--- config.mk ---
export PLATFORM = asap7
export DESIGN_NAME = request_conditioner_flat
export DESIGN_NICKNAME = d
export VERILOG_FILES = /design/src/rtl/traffic_pkg.sv /design/src/rtl/request_conditioner_if.sv /design/src/rtl/debounce.sv /design/src/rtl/request_conditioner.sv /design/src/flat_wrapper.sv
export SDC_FILE = /design/constraint.sdc
export NUM_CORES = 1
export LEC_CHECK = 0
export ABC_CLOCK_PERIOD_IN_PS = 510
export BUFFER_PORTS_ARGS = -buffer_cell BUFx4_ASAP7_75t_R
export CAP_MARGIN = 20
export CORE_AREA = 1 1 8.6 6.9
export CORNER = WC
export CTS_BUF_LIST = BUFx16f_ASAP7_75t_R
export DETAILED_ROUTE_END_ITERATION = 10
export DIE_AREA = 0 0 9.6 7.9
export PLACE_DENSITY_LB_ADDON = 0.12
export SYNTH_ARGS = -nofsm -noshare
export SYNTH_HDL_FRONTEND = slang
export SYNTH_HIERARCHICAL = 1
export SYNTH_MINIMUM_KEEP_SIZE = 0
export SYNTH_SLANG_ARGS = --single-unit
--- constraint.sdc ---
# times in ps, capacitances in fF
create_clock -name fast_clock -period 510 [get_ports fast_clock]
set_input_delay 76.5 -clock fast_clock [delete_from_list [all_inputs] [get_ports fast_clock]]
set_output_delay 76.5 -clock fast_clock [all_outputs]
set_load 2 [all_outputs]
--- src/rtl/traffic_pkg.sv ---
// Shared definitions for the traffic-light controller family: light encodings,
// default timing parameters and a constant-width helper.
package traffic_pkg;

    // One-hot light encodings used by the light controller.
    typedef enum logic [2:0] {
        RED    = 3'b001,
        YELLOW = 3'b010,
        GREEN  = 3'b100
    } light_t;

    // Fast clock cycles per one-second tick at the board clock rate.
    localparam int DEFAULT_TICK_DIV        = 37500000;
    // Roughly 27 ms of contact bounce rejection at the board clock rate.
    localparam int DEFAULT_DEBOUNCE_CYCLES = 1000000;

    // Ceiling log2, never less than 1 so that counters always have a bit.
    function automatic int clog2(input int value);
        int result;
        result = 0;
        while ((1 << result) < value) begin
            result++;
        end
        return (result < 1) ? 1 : result;
    endfunction

endpackage

--- src/rtl/request_conditioner_if.sv ---
// Signals between the raw pedestrian/vehicle inputs, the request conditioner
// and the light controller.
//
// walk_request / walk_ack form a request/acknowledge pair: walk_request rises
// on a new debounced press and is held; the controller pulses walk_ack for one
// cycle when it has served the request, and walk_request drops on the next
// cycle unless a new press arrives in that same cycle. sensor_request is a
// plain level, and sec_tick is a one-cycle enable with no handshake.
interface request_conditioner_if;
    logic walk_button;
    logic side_sensor;
    logic walk_ack;
    logic walk_request;
    logic sensor_request;
    logic sec_tick;
    logic led_clock;

    // Controller / environment side.
    modport master (
        output walk_button,
        output side_sensor,
        output walk_ack,
        input  walk_request,
        input  sensor_request,
        input  sec_tick,
        input  led_clock
    );

    // Request conditioner side.
    modport slave (
        input  walk_button,
        input  side_sensor,
        input  walk_ack,
        output walk_request,
        output sensor_request,
        output sec_tick,
        output led_clock
    );
endinterface

--- src/rtl/debounce.sv ---
// Two-flop synchronizer followed by an optional run-length debouncer.
// Build option: define TRAFFIC_DEBOUNCE_EN to insert the debouncer; without it
// the level output is the synchronizer output and DEBOUNCE_CYCLES is ignored.
module debounce
    import traffic_pkg::*;
#(
    parameter int DEBOUNCE_CYCLES = DEFAULT_DEBOUNCE_CYCLES
) (
    input  logic fast_clock,
    input  logic reset,
    input  logic raw_in,
    output logic level
);

    logic sync_meta;
    logic sync_out;

    // Bring the asynchronous input into the fast_clock domain.
    always_ff @(posedge fast_clock) begin
        if (reset) begin
            sync_meta <= 1'b0;
            sync_out  <= 1'b0;
        end else begin
            sync_meta <= raw_in;
            sync_out  <= sync_meta;
        end
    end

`ifdef TRAFFIC_DEBOUNCE_EN
    localparam int CNT_W = clog2(DEBOUNCE_CYCLES + 1);
    localparam logic [CNT_W-1:0] CNT_LAST = CNT_W'(DEBOUNCE_CYCLES - 1);

    logic [CNT_W-1:0] run_count;
    logic             stable;

    // Accept a new level only after it has differed from the stable value for
    // DEBOUNCE_CYCLES consecutive cycles; any agreement restarts the run.
    always_ff @(posedge fast_clock) begin
        if (reset) begin
            stable    <= 1'b0;
            run_count <= '0;
        end else if (sync_out == stable) begin
            run_count <= '0;
        end else if (run_count == CNT_LAST) begin
            stable    <= sync_out;
            run_count <= '0;
        end else begin
            run_count <= run_count + CNT_W'(1);
        end
    end

    assign level = stable;
`else
    localparam int debounce_cycles_unused = DEBOUNCE_CYCLES;

    assign level = sync_out;
`endif

endmodule

--- src/rtl/request_conditioner.sv ---
// Conditions the raw pedestrian button and side-street sensor for the light
// controller and generates its one-second time base and a blinking LED clock.
// Build option: TRAFFIC_DEBOUNCE_EN enables the debouncers inside debounce.
module request_conditioner
    import traffic_pkg::*;
#(
    parameter int TICK_DIV        = DEFAULT_TICK_DIV,
    parameter int DEBOUNCE_CYCLES = DEFAULT_DEBOUNCE_CYCLES
) (
    input  logic                   fast_clock,
    input  logic                   reset,
    request_conditioner_if.slave   bus
);

    localparam int TICK_W = clog2(TICK_DIV);
    localparam logic [TICK_W-1:0] TICK_LAST = TICK_W'(TICK_DIV - 1);

    logic walk_level;
    logic side_level;
    logic walk_level_d;
    logic walk_rise;
    logic walk_request_q;
    logic sensor_request_q;

    logic [TICK_W-1:0] tick_count;
    logic              tick_hit;
    logic              led_q;

    debounce #(.DEBOUNCE_CYCLES(DEBOUNCE_CYCLES)) walk_deb (
        .fast_clock (fast_clock),
        .reset      (reset),
        .raw_in     (bus.walk_button),
        .level      (walk_level)
    );

    debounce #(.DEBOUNCE_CYCLES(DEBOUNCE_CYCLES)) side_deb (
        .fast_clock (fast_clock),
        .reset      (reset),
        .raw_in     (bus.side_sensor),
        .level      (side_level)
    );

    // A press is the rising edge of the debounced level, so a held button
    // cannot re-arm the request.
    assign walk_rise = walk_level & ~walk_level_d;

    // Latch walk presses until acknowledged (a simultaneous press wins) and
    // register the sensor level.
    always_ff @(posedge fast_clock) begin
        if (reset) begin
            walk_level_d     <= 1'b0;
            walk_request_q   <= 1'b0;
            sensor_request_q <= 1'b0;
        end else begin
            walk_level_d     <= walk_level;
            sensor_request_q <= side_level;
            if (walk_rise) begin
                walk_request_q <= 1'b1;
            end else if (bus.walk_ack) begin
                walk_request_q <= 1'b0;
            end
        end
    end

    assign tick_hit = (tick_count == TICK_LAST);

    // Free-running 0..TICK_DIV-1 counter and LED toggle one cycle after each tick.
    always_ff @(posedge fast_clock) begin
        if (reset) begin
            tick_count <= '0;
            led_q      <= 1'b0;
        end else begin
            tick_count <= tick_hit ? '0 : tick_count + TICK_W'(1);
            led_q      <= led_q ^ tick_hit;
        end
    end

    assign bus.walk_request   = walk_request_q;
    assign bus.sensor_request = sensor_request_q;
    assign bus.sec_tick       = tick_hit;
    assign bus.led_clock      = led_q;

endmodule
--- src/flat_wrapper.sv ---
// flat-port wrapper written by rule: the top's interface ports become plain ports
module request_conditioner_flat import traffic_pkg::*;
#(
    parameter int TICK_DIV        = DEFAULT_TICK_DIV,
    parameter int DEBOUNCE_CYCLES = DEFAULT_DEBOUNCE_CYCLES
)
  (fast_clock, reset, bus_walk_button, bus_side_sensor, bus_walk_ack, bus_walk_request, bus_sensor_request, bus_sec_tick, bus_led_clock);
  request_conditioner_if bus_i ();
  input  logic fast_clock;
  input  logic reset;
  input wire logic [$bits(bus_i.walk_button)-1:0] bus_walk_button;
  input wire logic [$bits(bus_i.side_sensor)-1:0] bus_side_sensor;
  input wire logic [$bits(bus_i.walk_ack)-1:0] bus_walk_ack;
  output wire logic [$bits(bus_i.walk_request)-1:0] bus_walk_request;
  output wire logic [$bits(bus_i.sensor_request)-1:0] bus_sensor_request;
  output wire logic [$bits(bus_i.sec_tick)-1:0] bus_sec_tick;
  output wire logic [$bits(bus_i.led_clock)-1:0] bus_led_clock;
  assign bus_i.walk_button = bus_walk_button;
  assign bus_i.side_sensor = bus_side_sensor;
  assign bus_i.walk_ack = bus_walk_ack;
  assign bus_walk_request = bus_i.walk_request;
  assign bus_sensor_request = bus_i.sensor_request;
  assign bus_sec_tick = bus_i.sec_tick;
  assign bus_led_clock = bus_i.led_clock;
  request_conditioner #(.TICK_DIV(TICK_DIV), .DEBOUNCE_CYCLES(DEBOUNCE_CYCLES)) u_core (.fast_clock(fast_clock), .reset(reset), .bus(bus_i));
endmodule
==> flow_metrics.py, run 1 <==
metrics = {
    "setup_path": {
        "rr_worst_depth": 6,
        "worst-setup-path-type": "register to register",
        "rrSetupSlack_ps": 35,
        "endpoint_kind": "register",
        "worstPathRequired_ps": 558,
        "crit_arrival_ps": 523,
        "cp-start-kind": "register",
        "worstPathMaxFanout": 15,
    },
    "synth": {
        "synth_seq_area_share_pct": 47.9,
        "syn_inst": 147,
        "yosysWarnings": 35,
        "ys_ff_latch": 34,
        "synth_cell_types": 26,
        "syn_nets": 152,
        "syn_area_sq_um": 20.7,
        "synth_top_area_share_pct": 47.9,
        "synth_area_leaders": "DFFHQNx1 (48%), AND3x1 (6.3%), NAND2x1 (5.1%)",
        "synth.avg_cell_area_sq_um": 0.141,
        "synth_top_cell_by_area": "DFFHQNx1",
    },
    "cells_and_area": {
        "layout_common_cells": "DFFHQNx1 (34), AND3x1 (15), NAND2x1 (12)",
        "area_growth_pct": 18.6,
        "fin_cells": 207,
        "nNetsFinal": 169,
        "fill_cells": 203,
        "final_common_cell": "DFFHQNx1",
        "insertedDiodeCount": 0,
        "final_layout_size_suffix_gt1_share_pct": 34.5,
        "final_util_pct": 57.3,
    },
    "timing": {
        "hold_ws_ps": 55.6,
        "rsz0062_at_grt": "false",
        "min_period_over_period_pct": 93.0,
        "period_minus_slack_ps": 475,
        "setup_violations": 0,
        "hold_viol_final": 0,
        "drv_slew": 0,
        "finClkSkew_ps": 2.60,
        "max_slew_margin_pct": 53.2,
        "worstMarginPinSlew_ps": 150,
        "fin_tns_setup_ps": 0,
        "fmax_ghz": 2.11,
    },
    "placed_design": {
        "place_inst": 199,
        "place.gp.congestion": 0.514,
        "dpl.hpwl_um": 211,
        "numPortBuffers": 8,
    },
    "route": {
        "viasPerCell": 6.30,
        "firstDrtPassIters": 4,
        "drt_iter0_drc": 15,
        "drc": 0,
        "wire_per_inst_um": 1.41,
        "wl_m2_um": 130,
        "ant_nets": 0,
        "m3_length_um": 135,
        "vias": 1305,
        "drt_wl_total_um": 292,
        "route.m4.wl_um": 20,
    },
    "clock_network": {
        "cts_setup_buffers": 0,
        "cts.sinks": 34,
        "ctsHoldBuffers": 0,
        "cts_tree": "built",
        "clk_path_buf_depth": 2,
        "clk_latency_ps": 54,
        "cts_max_level": 2,
        "cts_inserted_buffers": 5,
        "root_buffer": "BUFx16f",
        "clk_pin_slew_ps": 14,
        "cts-resized-gates": 0,
    },
    "power": {
        "total_power_w": 0.000148,
        "p_clk_share_pct": 53.2,
        "peakVddDrop_v": 0.00242,
        "p_comb_share_pct": 3.2,
        "p_sw_share_pct": 18.7,
        "seq_power_share_pct": 43.6,
        "internal_power_w": 0.000120,
        "switchingPower_w": 0.0000278,
        "power_density_nw_per_um2": 6040,
        "p_leak_nw": 326,
    },
    "floorplan": {
        "core_area_sq_um": 42.9,
        "die-area_sq_um": 75.8,
        "start_util_pct": 48.3,
        "die_h_um": 7.90,
        "io_pins": 9,
        "num_rows": 21,
        "die_w_um": 9.60,
    },
    "global_route": {
        "first_global_vias": 1191,
        "track_usage_pct": 5.36,
        "grt_max_degree": 16,
        "grt_pass1_wl_um": 507,
        "overflow": 0,
    },
    "worst_hold_path": {
        "whs_path_depth": 2,
        "hold_class": "input port to register",
    },
    "job": {
        "cap_violations": 0,
    },
    "outcome": {
        "outcome": "finished clean",
    },
}
worst paths after layout:
kind                           end                      start
min reg2reg  u_core/walk_deb/level  u_core/walk_deb/sync_meta
min          u_core/side_deb/level                      reset
max reg2reg   u_core/tick_count[9]      u_core/tick_count[22]
max           u_core/tick_count[9]      u_core/tick_count[22]
per-layer routing:
layer	GRT usage, %	part of all wire [%]	vias up
M1	-	-	529
M2	12.8	45	697
M3	9.55	46	64
M4	2.32	6.8	15
M5	1.78	2.1	0
M6	0	0	0
M7	0	0	-
power groups by stage:
stage / registers [W] / clock network (W) / logic [W]
floorplan: 0.0000662 / 0 / 0.00000309
global placement: 0.0000661 / 0 / 0.00000469
detailed placement: 0.0000661 / 0 / 0.00000470
CTS: 0.0000647 / 0.0000800 / 0.00000474
global route: 0.0000647 / 0.0000821 / 0.00000490
finish: 0.0000647 / 0.0000789 / 0.00000470
cells in the mapped netlist:
master	count
XOR2x2	5
OR4x1	7
BUFx6f	1
OR5x1	1
AND4x1	1
OR5x2	1
NOR3x1	1
OA211x2	3
NOR2x1	5
XNOR2x2	2
AND3x2	1
BUFx3	2
BUFx2	3
INVx1	10
INVx2	2
NAND2x1	12
OR3x1	9
OR2x4	1
AND5x1	3
DFFHQNx1	34
AND2x4	2
AND3x1	15
AND2x2	11
OR2x2	6
OAI21x1	8
AO22x1	1
stage by stage:
stage          setup WS, ps  instance area [sq um]
3_3_place_gp           38.0                   22.8
4_1_cts                35.8                   24.6
3_5_place_dp           34.0                   22.8
6_report               35.5                   24.6
5_1_grt                19.4                   24.6
2_1_floorplan          15.3                   20.7
cell families (layout without fill, tap and decap cells):
kind of cell / after synthesis / in the layout / share of synthesized area [%]
and+or+nand+nor: 76 / 76 / 34.6
xor gates and xnor gates: 7 / 7 / 5.42
buffers and inverters: 18 / 36 / 5.28
AOI/OAI and AO/OA: 12 / 12 / 6.83
DFF: 34 / 34 / 47.9
layout make-up:
cell class              instances  area (sq um)  share of cell area (%)
clock inverters                 3         0.160                   0.653
repair buffers                 16          1.40                    5.70
clock buffers                   5          1.60                    6.53
well taps                      42          1.22                    4.99
flip-flops and latches         34          9.91                    40.4
multi-input cells              95          9.70                    39.5
inverters                      12         0.554                    2.26
state kept, by name, indices dropped and copies added (netlist names):
signal / cells
u_core/tick_count: 26
u_core/bus.led_clock: 1
u_core/bus.sensor_request: 1
u_core/bus.walk_request: 1
u_core/side_deb/level: 1
u_core/side_deb/sync_meta: 1
u_core/walk_deb/level: 1
u_core/walk_deb/sync_meta: 1
u_core/walk_level_d: 1
worst max-delay path, stage by stage, from the launching register on:
cell	delay (ps)
DFFHQNx1	95
AND4x1	55
AND5x1	65
AND5x1	73
NOR2x1	71
BUFx2	69
AND2x2	39
Power figures use the tool's default switching activity.
==> inputs of run 2 (changes only) <==
--- a/config.mk
+++ b/config.mk
@@ -6,7 +6,7 @@
 export NUM_CORES = 1
 export LEC_CHECK = 0
 export ABC_CLOCK_PERIOD_IN_PS = 510
-export BUFFER_PORTS_ARGS = -buffer_cell BUFx4_ASAP7_75t_R
+export BUFFER_PORTS_ARGS = -buffer_cell BUFx2_ASAP7_75t_R
 export CAP_MARGIN = 20
 export CORE_AREA = 1 1 8.6 6.9
 export CORNER = WC
==> flow_metrics.py, run 2 (synthesis results as in run 1) <==
metrics = {
    "setup_path": {
        "crit_arrival_ps": 509,
        "rr_worst_depth": 6,
        "path_buf_inv": 1,
        "cpMaxStageDelayCell": "DFFHQNx1",
        "cp_slowest_stage_delay_ps": 98,
        "worstPathRequired_ps": 546,
        "critPathTopFamily": "simple AND/OR/NAND/NOR gates",
        "rrSetupSlack_ps": 38,
        "worst-setup-path-type": "register to register",
        "path_cells": "OR5x2 -> OR5x1 -> BUFx2 -> OR2x2 -> XOR2x2 -> AND2x2",
        "worst-path-stages": 6,
        "endpoint_kind": "register",
        "worstPathMaxFanout": 7,
        "cp-start-kind": "register",
    },
    "route": {
        "vias": 1253,
        "firstDrtPassIters": 4,
        "wire_per_inst_um": 1.41,
        "drt_wl_total_um": 292,
        "ant_nets": 0,
        "viasPerCell": 6.05,
        "drt_iter0_drc": 34,
        "drc": 0,
    },
    "global_route": {
        "grt_pass1_wl_um": 505,
        "first_global_vias": 1186,
        "track_usage_pct": 5.31,
        "grt_max_degree": 15,
        "overflow": 0,
    },
    "cells_and_area": {
        "area_growth_pct": 17.5,
        "final_common_cell": "DFFHQNx1",
        "layout_common_cells": "DFFHQNx1 (34), BUFx2 (16), AND3x1 (15)",
        "insertedDiodeCount": 0,
        "regMostFlops": "u_core/tick_count",
        "final_layout_size_suffix_gt1_share_pct": 34.5,
        "nNetsFinal": 169,
        "largest_register_ffs": 26,
    },
    "placed_design": {
        "place.gp.congestion": 0.496,
        "numPortBuffers": 8,
        "dpl.hpwl_um": 218,
    },
    "floorplan": {
        "core_area_sq_um": 42.9,
        "start_util_pct": 48.3,
        "die_h_um": 7.90,
        "die_w_um": 9.60,
        "num_rows": 21,
        "die-area_sq_um": 75.8,
        "io_pins": 9,
    },
    "timing": {
        "fmax_ghz": 2.12,
        "hold_viol_final": 0,
        "rsz0062_at_grt": "false",
        "fin_tns_setup_ps": 0,
        "period_minus_slack_ps": 472,
        "finClkSkew_ps": 3.38,
        "setup_violations": 0,
        "min_period_over_period_pct": 92.6,
        "drv_slew": 0,
        "max_slew_margin_pct": 56.2,
        "worstMarginPinSlew_ps": 140,
        "hold_ws_ps": 54.7,
    },
    "power": {
        "p_leak_nw": 316,
        "peakVddDrop_v": 0.00251,
        "power_density_nw_per_um2": 6090,
    },
    "clock_network": {
        "clk_pin_slew_ps": 14,
        "cts_tree": "built",
        "clk_path_buf_depth": 2,
        "root_buffer": "BUFx16f",
        "cts_setup_buffers": 0,
        "cts_max_level": 2,
        "cts_inserted_buffers": 5,
        "ctsHoldBuffers": 0,
        "cts.sinks": 34,
        "cts-resized-gates": 0,
        "clk_latency_ps": 55,
    },
    "job": {
        "cap_violations": 0,
    },
    "worst_hold_path": {
        "whs_path_depth": 2,
        "hold_class": "input port to register",
    },
    "outcome": {
        "outcome": "finished clean",
    },
}
==> run 2: changes by cell type in the layout (fill, tap and decap cells not counted) <==
cell,delta
BUFx2,+8
BUFx4,-8
==> run 2: final cells by class <==
class / instances / area, sq um
clock buffer: 5 / 1.60
tap: 42 / 1.22
clock inverter: 3 / 0.160
fill: 219 / 18.5
sequential: 34 / 9.91
timing repair buffer: 16 / 1.17
inverter: 12 / 0.554
multi-input combinational: 95 / 9.70
==> run 2: layer usage <==
layer	GRT usage [%]	routed length [um]	vias to the layer above
M4	2.60	22	10
M1	-	-	529
M5	0.951	7	0
M2	12.7	131	659
M7	0	0	-
M3	9.82	130	55
M6	0	0	0
==> run 2: power breakdown <==
part	internal, W	leakage [nW]	switching, W	total (W)
combinational	0.00000220	192	0.00000201	0.00000440
clock	0.0000538	37.1	0.0000251	0.0000789
sequential	0.0000639	87.4	0.000000681	0.0000647
==> run 2: final timing paths <==
kind,from,endpoint
worst max-delay path,u_core/tick_count[1],u_core/tick_count[16]
worst min register to register,u_core/side_deb/sync_meta,u_core/side_deb/level
worst min-delay path,bus_side_sensor,u_core/side_deb/sync_meta
worst max register to register,u_core/tick_count[1],u_core/tick_count[16]
==> run 2: worst register-to-register path: cells and delay by family (launching register included) <==
kind | cells | stage delay [ps]
xor gates and xnor gates | 1 | 59
buffers and inverters | 1 | 45
and+or+nand+nor | 4 | 253
DFF | 1 | 98
==> run 2: per-stage QoR <==
step	worst slack, ps	area, sq um	total power (W)	instances	utilization (%)
floorplan	15.3	20.7	0.0000693	147	-
global placement	44.2	22.6	0.0000705	199	52.6
detailed placement	35.7	22.6	0.0000705	199	52.6
CTS	39.6	24.3	0.000149	207	56.7
global route	23.6	24.3	0.000151	207	56.7
finish	37.5	24.3	0.000148	207	56.7
==> inputs of run 3 (changes only) <==
--- a/config.mk
+++ b/config.mk
@@ -8,12 +8,13 @@
 export ABC_CLOCK_PERIOD_IN_PS = 510
 export BUFFER_PORTS_ARGS = -buffer_cell BUFx2_ASAP7_75t_R
 export CAP_MARGIN = 20
-export CORE_AREA = 1 1 8.6 6.9
+export CORE_AREA = 1 1 8.4 6.8
 export CORNER = WC
 export CTS_BUF_LIST = BUFx16f_ASAP7_75t_R
 export DETAILED_ROUTE_END_ITERATION = 10
-export DIE_AREA = 0 0 9.6 7.9
+export DIE_AREA = 0 0 9.4 7.8
 export PLACE_DENSITY_LB_ADDON = 0.12
+export RECOVER_POWER = 25
 export SYNTH_ARGS = -nofsm -noshare
 export SYNTH_HDL_FRONTEND = slang
 export SYNTH_HIERARCHICAL = 1
==> flow_metrics.py, run 3 (synthesis results as in run 1) <==
metrics = {
    "route": {
        "drt_wl_total_um": 290,
        "firstDrtPassIters": 3,
        "wl_m2_um": 131,
        "wire_per_inst_um": 1.41,
        "viasPerCell": 6.04,
        "drc": 0,
        "vias": 1238,
        "drt_iter0_drc": 18,
        "ant_nets": 0,
        "route.m4.wl_um": 18,
        "m3_length_um": 131,
    },
    "placed_design": {
        "place.gp.congestion": 0.492,
        "dpl.hpwl_um": 216,
        "place_inst": 197,
        "numPortBuffers": 8,
    },
    "global_route": {
        "overflow": 0,
        "gr-usage-m4_pct": 2.56,
        "m2_usage_pct": 11.8,
        "grt_use_m3_pct": 9.80,
        "grt_max_degree": 13,
        "first_global_vias": 1194,
        "grt.busiest_layer": "M2",
        "track_usage_pct": 5.35,
        "grt_pass1_wl_um": 492,
    },
    "cells_and_area": {
        "fin_cells": 205,
        "regMostFlops": "u_core/tick_count",
        "final_layout_size_suffix_gt1_share_pct": 33.1,
        "largest_register_ffs": 26,
        "insertedDiodeCount": 0,
        "area_growth_pct": 16.8,
        "final_common_cell": "DFFHQNx1",
        "nNetsFinal": 167,
        "layout_common_cells": "DFFHQNx1 (34), AND3x1 (15), BUFx2 (14)",
        "final_util_pct": 58.1,
    },
    "clock_network": {
        "clk_path_buf_depth": 2,
        "cts.sinks": 34,
        "clk_pin_slew_ps": 15,
        "cts-resized-gates": 0,
        "root_buffer": "BUFx16f",
        "cts_tree": "built",
        "clk_latency_ps": 55,
        "cts_max_level": 2,
        "cts_setup_buffers": 0,
        "ctsHoldBuffers": 0,
        "cts_inserted_buffers": 5,
    },
    "floorplan": {
        "num_rows": 21,
        "die-area_sq_um": 73.3,
        "die_w_um": 9.40,
        "io_pins": 9,
        "start_util_pct": 49.7,
        "die_h_um": 7.80,
        "core_area_sq_um": 41.6,
    },
    "timing": {
        "finClkSkew_ps": 3.29,
        "min_period_over_period_pct": 93.6,
        "rsz0062_at_grt": "false",
        "fin_tns_setup_ps": 0,
        "max_slew_margin_pct": 61.0,
        "worstMarginPinSlew_ps": 125,
        "hold_viol_final": 0,
        "setup_violations": 0,
        "drv_slew": 0,
        "fmax_ghz": 2.09,
        "period_minus_slack_ps": 478,
        "hold_ws_ps": 51.3,
    },
    "power": {
        "p_leak_nw": 313,
        "peakVddDrop_v": 0.00262,
        "power_density_nw_per_um2": 6170,
    },
    "setup_path": {
        "crit_arrival_ps": 512,
        "rrSetupSlack_ps": 32,
        "worstPathRequired_ps": 545,
        "worstPathMaxFanout": 7,
        "worst-setup-path-type": "register to register",
        "cp-start-kind": "register",
        "endpoint_kind": "register",
    },
    "job": {
        "cap_violations": 0,
    },
    "outcome": {
        "outcome": "finished clean",
    },
    "worst_hold_path": {
        "hold_class": "input port to register",
    },
}
run 3: worst paths after layout:
kind	start	endpoint	depth (start not counted)
worst min register to register	u_core/side_deb/sync_meta	u_core/side_deb/level	1
worst min-delay path	reset	u_core/walk_deb/level	2
worst max register to register	u_core/tick_count[1]	u_core/tick_count[16]	6
worst max-delay path	u_core/tick_count[1]	u_core/tick_count[16]	6
run 3: worst max-delay path: stages (launching register included):
cell      delay (ps)
DFFHQNx1         100
OR5x2             91
OR5x1             78
BUFx2             46
OR2x2             56
XOR2x2            57
AND2x2            28
run 3: where the power goes:
| group | switching (W) | leakage, nW | internal, W | total [W] |
|---|---|---|---|---|
| clock network | 0.0000259 | 37.8 | 0.0000541 | 0.0000801 |
| logic | 0.00000196 | 188 | 0.00000218 | 0.00000433 |
| registers | 0.000000705 | 87.4 | 0.0000639 | 0.0000647 |
run 3: per-layer routing:
layer	vias to the layer above	part of all wire [%]
M3	45	45
M4	11	6.2
M7	-	0
M6	0	0
M1	525	-
M5	0	3.1
M2	657	45
run 3: area by class of cell:
class                   instances  area [sq um]
fillers                       213          17.5
flip-flops and latches         34          9.91
multi-input cells              95          9.70
clock buffers                   5          1.60
well taps                      42          1.22
repair buffers                 14          1.02
inverters                      12         0.525
clock inverters                 3         0.190
run 3: metrics by stage:
| stage | power, W | setup slack (ps) | area, sq um |
|---|---|---|---|
| final | 0.000149 | 32.4 | 24.2 |
| after global routing | 0.000152 | 21.9 | 24.2 |
| after detailed placement | 0.0000706 | 31.7 | 22.4 |
| after CTS | 0.000150 | 34.7 | 24.2 |
| after global placement | 0.0000705 | 43.2 | 22.4 |
| after floorplan | 0.0000693 | 15.3 | 20.7 |
